==> src/rtl/eprom_access_arbiter.sv <==
// eprom_access_arbiter: shares one 2732 EPROM between the video fetch path and the CPU.
// The winner's address is driven, E/G are held low for a fixed window, and the byte is captured.
module eprom_access_arbiter #(
  parameter int ADDR_W          = 12,
  parameter int DATA_W          = 8,
  parameter int ACCESS_CYCLES   = 3,
  parameter int RECOVERY_CYCLES = 1,
  parameter int MAX_VID_BURST   = 4
) (
  input  logic              clk,
  input  logic              rst_n,
  input  logic              vid_req,
  input  logic [ADDR_W-1:0] vid_addr,
  output logic              vid_ack,
  output logic [DATA_W-1:0] vid_data,
  input  logic              cpu_req,
  input  logic [ADDR_W-1:0] cpu_addr,
  output logic              cpu_ack,
  output logic [DATA_W-1:0] cpu_data,
  output logic [ADDR_W-1:0] rom_addr,
  output logic              rom_e_n,
  output logic              rom_g_n,
  input  logic [DATA_W-1:0] rom_q,
  output logic              busy
);

  typedef enum logic [2:0] {
    IDLE,
    SETUP,
    ACCESS,
    DONE,
    RECOVER
  } state_t;

  localparam logic [3:0] ACC_LAST = 4'(ACCESS_CYCLES - 1);
  localparam logic [3:0] REC_LAST = 4'(RECOVERY_CYCLES - 1);
  localparam logic [3:0] MAX_B    = 4'(MAX_VID_BURST);

  state_t            state;
  state_t            state_d;
  logic [3:0]        burst;
  logic [3:0]        burst_d;
  logic [3:0]        cnt;
  logic [3:0]        cnt_d;
  logic              win_cpu;
  logic              win_cpu_d;
  logic [ADDR_W-1:0] addr_d;
  logic              grant_vid;
  logic              grant_cpu;
  logic              capture;

  // Arbitration, sequencing and burst tracking.
  always_comb begin
    state_d   = state;
    burst_d   = burst;
    cnt_d     = cnt;
    win_cpu_d = win_cpu;
    addr_d    = rom_addr;
    grant_vid = 1'b0;
    grant_cpu = 1'b0;
    capture   = 1'b0;
    unique case (state)
      IDLE: begin
        grant_cpu = cpu_req &&
                    (!vid_req || burst == MAX_B);
        grant_vid = vid_req && !grant_cpu;
        unique case (1'b1)
          grant_cpu: begin
            win_cpu_d = 1'b1;
            addr_d    = cpu_addr;
            burst_d   = 4'd0;
            state_d   = SETUP;
          end
          grant_vid: begin
            win_cpu_d = 1'b0;
            addr_d    = vid_addr;
            state_d   = SETUP;
            if (!cpu_req)
              burst_d = 4'd0;
            else if (burst != MAX_B)
              burst_d = burst + 4'd1;
          end
          default: ;
        endcase
      end
      SETUP: begin
        cnt_d   = 4'd0;
        state_d = ACCESS;
      end
      ACCESS: begin
        if (cnt == ACC_LAST) begin
          capture = 1'b1;
          cnt_d   = 4'd0;
          state_d = DONE;
        end else begin
          cnt_d = cnt + 4'd1;
        end
      end
      DONE: begin
        cnt_d = 4'd0;
        if (RECOVERY_CYCLES == 0)
          state_d = IDLE;
        else
          state_d = RECOVER;
      end
      RECOVER: begin
        if (cnt == REC_LAST) begin
          cnt_d   = 4'd0;
          state_d = IDLE;
        end else begin
          cnt_d = cnt + 4'd1;
        end
      end
      default: state_d = IDLE;
    endcase
  end

  // Control state registers.
  always_ff @(posedge clk or negedge rst_n) begin
    if (!rst_n) begin
      state   <= IDLE;
      burst   <= 4'd0;
      cnt     <= 4'd0;
      win_cpu <= 1'b0;
    end else begin
      state   <= state_d;
      burst   <= burst_d;
      cnt     <= cnt_d;
      win_cpu <= win_cpu_d;
    end
  end

  // Registered EPROM strobes, acks and captured data.
  always_ff @(posedge clk or negedge rst_n) begin
    if (!rst_n) begin
      rom_addr <= '0;
      rom_e_n  <= 1'b1;
      rom_g_n  <= 1'b1;
      busy     <= 1'b0;
      vid_ack  <= 1'b0;
      cpu_ack  <= 1'b0;
      vid_data <= '0;
      cpu_data <= '0;
    end else begin
      rom_addr <= addr_d;
      rom_e_n  <= (state_d != ACCESS);
      rom_g_n  <= (state_d != ACCESS);
      busy     <= (state_d != IDLE);
      vid_ack  <= capture && !win_cpu;
      cpu_ack  <= capture && win_cpu;
      if (capture && win_cpu)
        cpu_data <= rom_q;
      if (capture && !win_cpu)
        vid_data <= rom_q;
    end
  end

endmodule

==> config.mk <==
export PLATFORM = asap7
export DESIGN_NAME = eprom_access_arbiter
export DESIGN_NICKNAME = d
export VERILOG_FILES = /design/src/rtl/eprom_access_arbiter.sv
export SDC_FILE = /design/constraint.sdc
export NUM_CORES = 1
export LEC_CHECK = 0
export BUFFER_PORTS_ARGS = -buffer_cell BUFx4_ASAP7_75t_R
export CAP_MARGIN = 20
export CORE_MARGIN = 1.2
export CORE_UTILIZATION = 45
export CORNER = TC
export DETAILED_ROUTE_END_ITERATION = 16
export PLACE_DENSITY = 0.71
export SYNTH_ARGS = -nofsm -noshare
export SYNTH_HDL_FRONTEND = slang
export SYNTH_SLANG_ARGS = --single-unit
==> constraint.sdc <==
# times in ps, capacitances in fF
create_clock -name clk -period 470 [get_ports clk]
set_input_delay 47 -clock clk [delete_from_list [all_inputs] [get_ports clk]]
set_output_delay 47 -clock clk [all_outputs]
set_load 5 [all_outputs]
==> reports/metrics.yaml, run 1 <==
netlist_area_pre_place_um2: 33.8
end_kind: "flop"
die_area_um2: 123
source_of_the_worst_register_to_register_timing_path: "state[2]"
antenna-diode-count: 0
route.vias.total: 2524
detail_route.first_pass.iterations: 3
count_of_distinct_cell_types_in_the_synthesized_netlist: 33
setup_slack_ps: 162
first_global_vias: 2341
overall_track_demand_over_capacity_in_global_routing: 0.0698
gr-total-overflow: 0
crit_path_start_kind: "flop"
placement_rows: 31
postLayoutCellArea_um2: 43.7
worstSetupPathType: "reg -> reg"
tightestPinTransition_ps: 156
place_worst_setup_slack_ps: 171
ff2ff_path_depth: 4
drt-m2-wl_um: 259
type_of_the_tightest_min_delay_check: "in -> async"
cts.htree.levels: 2
share_of_final_layout_standard_cells_stronger_than_drive_strength_1: 0.359
final.setup.tns_ps: 0
grt_max_degree: 45
hold_ws_ps: 16.0
die_w_um: 11.1
cp.arrival_ps: 349
portBuffers: 68
synthToLayoutAreaGrowth_pct: 29.2
path_max_fanout: 11
layout_common_cells: "68 x BUFx4, 46 x INVx1, 44 x DFFASRHQNx1, 44 x TIEHIx1, 36 x OR3x1"
numCtsBuffers: 5
tritoncts: "done"
power.share.clock: 0.096
share_of_the_yosys_chip_area_belonging_to_registers: 0.493
maxClockFrequency_ghz: 3.25
detailed_place.area_um2: 42.9
power.density_cell_area_mw_per_mm2: 13800
syn_area_per_cell_um2: 0.142
synthesis.instances: 238
pwr-share-comb: 0.550
wl_m4_um: 54
m3WireLength_um: 315
power.sequential.fraction: 0.354
relSlewSlack: 0.513
clk_path_buf_depth: 2
post-route-drc-count: 0
ioPinCount: 69
yosys_warnings: 1
setup-violations-final: 0
crit_required_ps: 511
core_region_area_um2: 71.9
postRouteAntennaNets: 0
maxSlewViolCount: 0
vdd_ir_drop_max_mv: 3.76
clockRootBuffer: "BUFx2"
finalClockSkew_ps: 5.72
cts.reportedPaths.clkPinSlew_ps: 43
regToRegEndpoint: "cpu_data[2]"
dp_hpwl_um: 526
postRouteWirelength_um: 687
grt_pass1_wl_mm: 1.12
routed_length_per_instance_um: 1.70
layout.cells.most_common: "BUFx4"
final.period_utilization: 0.655
numClockSinks: 44
clk-insertion-delay-late_ps: 55
fill_cells: 389
dr.first_iter.drc_count: 66
y_dimension_of_the_die_um: 11.1
route.detailed.vias_per_inst: 6.23
timing.final.hold_violations: 0
timing.max_cap.violations: 0
post_cts.repair.setup_buffers: 0
floorplan.initialDensity: 0.470
run_status: "completed"
timing.reg2reg.setup_slack_ps: 162
power.internal_uw: 350
final.min_clock_period_ps: 308
power.net_switching_uw: 254
num-nets-final: 378
gp_congestion: 0.527
switching_share: 0.421
leakagePower_nw: 31.0
grt_setup_unrepaired: "no"
postSynthRegisterBits: 44
## cells in the mapped netlist, drive strengths merged
cell       instances  share of area
OR3               36          0.093
OA211             15          0.052
OA21              11          0.033
AO31               1         0.0069
XOR2               1         0.0047
AO21              17          0.044
AND4               1         0.0030
NOR2               4          0.012
AND5               2          0.012
OAI21              1         0.0034
NAND2              9          0.027
OA31               1         0.0065
AO22               1         0.0039
DFFASRHQN         44           0.49
AO221              2         0.0086
TIEHI              1         0.0013
INV               46          0.060
AO33               1         0.0043
AND3              13          0.034
BUF               15          0.045
NAND3              1         0.0086
OR2                1         0.0026
AND2               9          0.023
OR5                1         0.0034
XNOR2              1         0.0047
OR4                1         0.0030
AO32               2         0.0069
## worst max-delay path, cell delays in order, from the launching register on
cell and delay (ps):
DFFASRHQNx1 104, INVx1 32, OR5x1 87, NOR2x2 37
OA21x2 30
## per-stage QoR
| stage | power, mW | instances | util |
|---|---|---|---|
| final | 0.604 | 405 | 0.608 |
| after global routing | 0.627 | 405 | 0.608 |
| after CTS | 0.607 | 404 | 0.607 |
| after detailed placement | 0.551 | 396 | 0.597 |
| after global placement | 0.547 | 396 | 0.597 |
| after floorplan | 0.476 | 281 | - |
## routing by layer
layer  up-vias  GRT usage  part of all wire
M7           -          0                 0
M2        1350      0.161              0.38
M1         958          -                 -
M3         161      0.129              0.46
M4          53     0.0196             0.079
M5           2     0.0355             0.083
M6           0          0                 0
## registers in the layout, indices dropped and copies added (netlist names)
| name | flops |
|---|---|
| cnt | 4 |
| rom_addr | 12 |
| burst | 4 |
| rom_g_n | 1 |
| vid_data | 8 |
| busy | 1 |
| vid_ack | 1 |
| cpu_data | 8 |
| win_cpu | 1 |
| state | 3 |
| cpu_ack | 1 |
## area by class of cell
cell class | count | area (um^2) | share of cell area
Sequential cell | 44 | 16.7 | 0.382
Clock inverter | 2 | 0.175 | 0.00400
Tie cell | 44 | 1.92 | 0.0440
Multi-Input combinational cell | 132 | 13.5 | 0.310
Clock buffer | 6 | 0.539 | 0.0123
Inverter | 46 | 2.01 | 0.0460
Timing Repair Buffer | 69 | 7.01 | 0.160
Tap cell | 62 | 1.81 | 0.0414
## power by group through the flow
stage               Combinational [mW]  Sequential (mW)  Clock, mW
CTS                              0.334            0.214     0.0589
global route                     0.347            0.218     0.0615
detailed placement               0.333            0.218          0
global placement                 0.330            0.217          0
finish                           0.332            0.214     0.0580
floorplan                        0.281            0.194          0
## cell families (layout without fill, tap and decap cells)
group	after synthesis	in the layout	synth area share
compound gates	52	52	0.169
xor+xnor	2	2	0.00949
buf+inv	61	123	0.105
flops	44	44	0.493
other cells	1	44	0.00129
simple gates	78	78	0.222
## repair_timing
| item | CTS | global route |
|---|---|---|
| hold endpoints to repair | 0 | 1 |
| hold buffers | 0 | 1 |
| gates resized for setup | 0 | 0 |
## worst max path at each step
stage,cells past startpoint,to,slack (ps),start
floorplan,5,cpu_data[0],235,cnt[2]
global placement,4,cpu_data[3],177,state[2]
detailed placement,4,cpu_data[7],171,state[2]
CTS,4,cpu_data[2],164,state[2]
global route,4,cpu_data[2],147,state[2]
finish,4,cpu_data[2],162,state[2]
Note: power is estimated with default switching activity, not from simulation.
==> inputs of run 2 (changes only) <==
Settings changed: ABC_AREA from default to 1, PLACE_DENSITY 0.71 to 0.73.
Clock period 470 ps to 261 ps, I/O delays scaled along.
==> run 2 against run 1 <==
Effect of this change:
- utilization up 4.9 points
- combinational power up 140%
- global-route usage about the same
- sequential share of layout area down 5.0 points
- area after synthesis up 5.6%
- register-to-register slack worse by 150 ps
- via count up 5.4%
- first-iteration DRC count down 3.0%
- critical endpoint is now rom_addr[11]
- clock skew down 0.38 ps
==> reports/metrics.yaml, run 2 <==
synth_simple_gate_area_share: 0.187
numCtsBuffers: 5
gr-total-overflow: 0
power.density_cell_area_mw_per_mm2: 25400
share_of_the_yosys_chip_area_belonging_to_registers: 0.467
leakagePower_nw: 36.1
maxSlewViolCount: 0
wl_m4_um: 62
postRouteWirelength_um: 674
routed_length_per_instance_um: 1.40
crit_required_ps: 300
power_mw: 1.27
tightestPinTransition_ps: 109
core_region_area_um2: 76.5
reg_top3: "rom_addr: 12 flops, cpu_data: 8 flops, vid_data: 8 flops"
cts.htree.levels: 2
synthTopCellsByCount: "51 x INVx1, 44 x DFFASRHQNx1, 42 x OAI21x1"
share_of_final_layout_standard_cells_stronger_than_drive_strength_1: 0.380
type_of_the_tightest_min_delay_check: "in -> reg"
placement_rows: 32
clockRootBuffer: "BUFx2"
run_status: "completed"
dpl.cell_count: 436
cp.arrival_ps: 290
drt-m2-wl_um: 243
path_max_fanout: 12
y_dimension_of_the_die_um: 11.3
yosys-top-cells-area: "DFFASRHQNx1 47%, OAI21x1 14%, AOI21x1 8.8%"
tritoncts: "done"
relSlewSlack: 0.661
fill_cells: 433
ioPinCount: 69
dr.first_iter.drc_count: 64
worstSetupPathType: "reg -> reg"
end_kind: "flop"
syn_area_per_cell_um2: 0.138
antenna-diode-count: 0
layout_common_cells: "68 x BUFx4, 51 x INVx1, 44 x DFFASRHQNx1, 44 x TIEHIx1, 42 x OAI21x1"
postLayoutCellArea_um2: 50.2
numClockSinks: 44
timing.max_cap.violations: 0
maxClockFrequency_ghz: 3.97
ys_dominant_reg_cell: "DFFASRHQNx1"
asyncSetResetFlopFracSynth: 1.00
overall_track_demand_over_capacity_in_global_routing: 0.0695
post-route-drc-count: 0
num-nets-final: 451
layout.cells.most_common: "BUFx4"
portBuffers: 68
die_w_um: 11.3
count_of_distinct_cell_types_in_the_synthesized_netlist: 25
timing.reg2reg.setup_slack_ps: 9
cts.reportedPaths.clkPinSlew_ps: 40
postRouteAntennaNets: 0
dp_hpwl_um: 536
netlist_area_pre_place_um2: 35.7
route.vias.total: 2660
synth_comb_area_leader: "compound AO/OA/AOI/OAI gates"
final.setup.tns_ps: 0
grt_pass1_wl_mm: 1.17
m3WireLength_um: 323
clk_path_buf_depth: 2
yosys.area.top_type_share: 0.467
synthesis.instances: 258
yosys.area.top_type: "DFFASRHQNx1"
postSynthRegisterBits: 44
number_of_non_filler_instances_in_the_completed_layout: 480
final.min_clock_period_ps: 252
finalClockSkew_ps: 5.34
synth_xor_xnor_area_share: 0.00449
grt_setup_unrepaired: "no"
route.detailed.vias_per_inst: 5.54
detailed_place.area_um2: 46.8
gp_congestion: 0.522
timing.final.hold_violations: 0
grt_max_degree: 44
floorplan.initialDensity: 0.467
max_flop_register: "rom_addr"
largest_register_ffs: 12
vdd_ir_drop_max_mv: 7.23
die_area_um2: 128
setup-violations-final: 0
final.period_utilization: 0.964
synth_compound_gate_area_share: 0.247
synth_adder_area_share: 0
synth_most_common_cell: "INVx1"
detail_route.first_pass.iterations: 2
synthToLayoutAreaGrowth_pct: 40.7
first_global_vias: 2732
clk-insertion-delay-late_ps: 55
crit_path_start_kind: "flop"
yosys_warnings: 1
-- run 2: worst paths after layout --
path / start / endpoint / cells past startpoint
worst max-delay path: burst[0] / rom_addr[11] / 7
worst min-delay path: vid_req / win_cpu / 3
worst max register to register: burst[0] / rom_addr[11] / 7
worst min register to register: vid_data[7] / vid_data[7] / 3
max in group asynchronous: rst_n / rom_g_n / 3
min in group asynchronous: rst_n / rom_addr[4] / 3
-- run 2: area by class of cell --
type / count / area, um^2 / share of cell area
Sequential cell: 44 / 16.7 / 0.332
Multi-Input combinational cell: 150 / 15.7 / 0.313
Timing Repair Buffer: 115 / 10.7 / 0.213
Inverter: 55 / 2.60 / 0.0517
Tie cell: 44 / 1.92 / 0.0383
Tap cell: 64 / 1.87 / 0.0371
Clock buffer: 7 / 0.642 / 0.0128
Clock inverter: 1 / 0.0729 / 0.00145
-- run 2: kinds of logic (layout without fill, tap and decap cells) --
logic type,after synthesis,in the layout
AO/OA/AOI/OAI,77,77
XOR/XNOR,1,1
buffers and inverters,63,178
flip-flops,44,44
other,1,44
AND/OR/NAND/NOR,72,72
-- run 2: critical path, stage by stage, from the launching register on --
cell and delay, ps:
DFFASRHQNx1 81, AND2x2 34, AND2x2 22, AOI21x1 11
BUFx3 35, NAND2x1 16, AOI21x1 13, BUFx2 19
-- run 2: per-stage QoR --
| step | hold slack, ps | util | worst slack, ps |
|---|---|---|---|
| global placement | 50.8 | 0.612 | 25.1 |
| finish | 7.98 | 0.657 | 9.27 |
| global route | 5.39 | 0.657 | 0.117 |
| detailed placement | 51.5 | 0.612 | 18.3 |
| CTS | 6.60 | 0.655 | 9.04 |
| floorplan | -0.568 | - | 18.3 |
-- run 2: what timing repair did --
item                       CTS  global route
hold buffers                35             0
setup buffers                0             1
setup endpoints to repair    0             6
resized for setup            0             1
hold endpoints to repair    71             0
-- run 2: per-layer routing --
layer | track usage | share of wire | vias up
M3 | 0.141 | 0.48 | 120
M7 | 0 | 0 | -
M6 | 0 | 0 | 0
M4 | 0.0268 | 0.092 | 43
M2 | 0.149 | 0.36 | 1432
M1 | - | - | 1065
M5 | 0.0235 | 0.067 | 0
-- run 2: power breakdown --
group          internal, mW  switching, mW  total (mW)
logic                 0.342          0.458       0.800
registers             0.321         0.0482       0.369
clock network        0.0409         0.0641       0.105
==> inputs of run 3 (changes only) <==
Settings changed: PLACE_DENSITY 0.73 to 0.7.
Clock period 261 ps to 295 ps, I/O delays scaled along.
==> run 3 against run 2 <==
Effect of this change:
- utilization down 1.0 points
- final cell count down 1.3%
- worst setup slack better by 11 ps
- critical endpoint is now vid_data[0]
- die area unchanged
- register-to-register slack better by 11 ps
- critical path depth unchanged
- clock power down 17%
- sequential share of layout area up 0.52 points
- sequential cell count unchanged
- first-iteration DRC count down 55%
- global-route usage up 0.10 points
==> reports/metrics.yaml, run 3 (synthesis results as in run 2) <==
core_region_area_um2: 76.5
worstSetupPathType: "reg -> reg"
maxClockFrequency_ghz: 3.64
antenna-diode-count: 0
grt_pass1_wl_mm: 1.16
grt_setup_unrepaired: "no"
floorplan.initialDensity: 0.467
dpl.cell_count: 431
number_of_non_filler_instances_in_the_completed_layout: 474
synthToLayoutAreaGrowth_pct: 38.5
overall_track_demand_over_capacity_in_global_routing: 0.0705
grt_max_degree: 34
fill_cells: 446
finalClockSkew_ps: 6.12
routed_length_per_instance_um: 1.47
reg_top3: "rom_addr: 12 flops, cpu_data: 8 flops, vid_data: 8 flops"
setup-violations-final: 0
vdd_ir_drop_max_mv: 6.01
power.density_cell_area_mw_per_mm2: 22400
post-route-drc-count: 0
clockRootBuffer: "BUFx2"
share_of_final_layout_standard_cells_stronger_than_drive_strength_1: 0.368
cts.htree.levels: 2
num-nets-final: 445
final.period_utilization: 0.930
postRouteWirelength_um: 698
y_dimension_of_the_die_um: 11.3
maxSlewViolCount: 0
gp_congestion: 0.543
clk_path_buf_depth: 2
max_flop_register: "rom_addr"
end_kind: "flop"
crit_path_start_kind: "flop"
dp_hpwl_um: 524
run_status: "completed"
first_global_vias: 2654
detail_route.first_pass.iterations: 2
cts.reportedPaths.clkPinSlew_ps: 44
gr-total-overflow: 0
route.vias.total: 2664
postRouteAntennaNets: 0
timing.max_cap.violations: 0
largest_register_ffs: 12
tightestPinTransition_ps: 116
final.setup.tns_ps: 0
route.detailed.vias_per_inst: 5.62
dr.first_iter.drc_count: 29
layout_common_cells: "68 x BUFx4, 51 x INVx1, 44 x DFFASRHQNx1, 44 x TIEHIx1, 42 x OAI21x1"
cp.arrival_ps: 331
leakagePower_nw: 34.5
layout.cells.most_common: "BUFx4"
portBuffers: 68
path_max_fanout: 19
die_w_um: 11.3
numClockSinks: 44
timing.final.hold_violations: 0
final.min_clock_period_ps: 274
ioPinCount: 69
tritoncts: "done"
relSlewSlack: 0.639
numCtsBuffers: 5
postCtsResizedCells: 0
crit_required_ps: 352
die_area_um2: 128
placement_rows: 32
type_of_the_tightest_min_delay_check: "in -> async"
clk-insertion-delay-late_ps: 58
-- run 3: cell count changes in the layout (fill, tap and decap cells not counted) --
cell,before,now
BUFx10,1,0
BUFx2,41,40
BUFx3,9,5
BUFx6f,3,1
INVx4,0,1
INVx6,2,3
NAND2x1,31,32
NAND2x2,3,2
-- run 3: power by group --
| part | switching, mW | internal, mW | leakage (nW) | total (mW) |
|---|---|---|---|---|
| sequential | 0.0419 | 0.284 | 7.75 | 0.326 |
| combinational | 0.404 | 0.293 | 26.1 | 0.698 |
| clock | 0.0639 | 0.0230 | 0.674 | 0.0869 |
-- run 3: final timing paths --
check | start | endpoint | slack (ps) | depth (start not counted)
max | state[0] | vid_data[0] | 21 | 7
min | rst_n | rom_addr[5] | 6 | 3
max reg2reg | state[0] | vid_data[0] | 21 | 7
max in group asynchronous | rst_n | vid_data[0] | 210 | 4
min in group clk | rom_q[4] | vid_data[4] | 10 | 4
min reg2reg | cpu_data[5] | cpu_data[5] | 63 | 3
-- run 3: worst max-delay path, cell delays in order, from the launching register on --
cell         delay, ps
DFFASRHQNx1         85
AND2x4              34
NAND2x2             17
INVx3               10
NAND2x2             53
NOR2x2              35
INVx6               20
OAI21x1             12
-- run 3: layout make-up --
class	instances	area, um^2	area share
sequential	44	16.7	0.337
multi-input combinational	150	15.7	0.317
timing repair buffer	109	10.1	0.204
inverter	55	2.60	0.0525
tie	44	1.92	0.0389
tap	64	1.87	0.0377
clock buffer	5	0.365	0.00737
clock inverter	3	0.277	0.00560
-- run 3: routing by layer --
layer | GRT usage | up-vias | wire length, um
M3 | 0.148 | 128 | 346
M7 | 0 | - | 0
M1 | - | 1053 | -
M2 | 0.141 | 1438 | 241
M5 | 0.0294 | 0 | 46
M6 | 0 | 0 | 0
M4 | 0.0265 | 45 | 64
-- run 3: stage by stage --
step | instance area, um^2 | power, mW | worst slack (ps) | hold slack [ps] | utilization
floorplan | 37.6 | 0.827 | 52.3 | 2.83 | -
global route | 49.5 | 1.16 | 11.3 | 4.19 | 0.647
detailed placement | 46.3 | 0.994 | 28.9 | 54.8 | 0.605
global placement | 46.3 | 0.989 | 32.4 | 53.7 | 0.605
CTS | 49.5 | 1.12 | 22.4 | 5.53 | 0.647
finish | 49.5 | 1.11 | 20.6 | 6.39 | 0.647
-- run 3: what timing repair did --
action                    in CTS  in global routing
hold endpoints to repair      71                  0
hold buffers                  35                  0
setup buffers                  0                  0
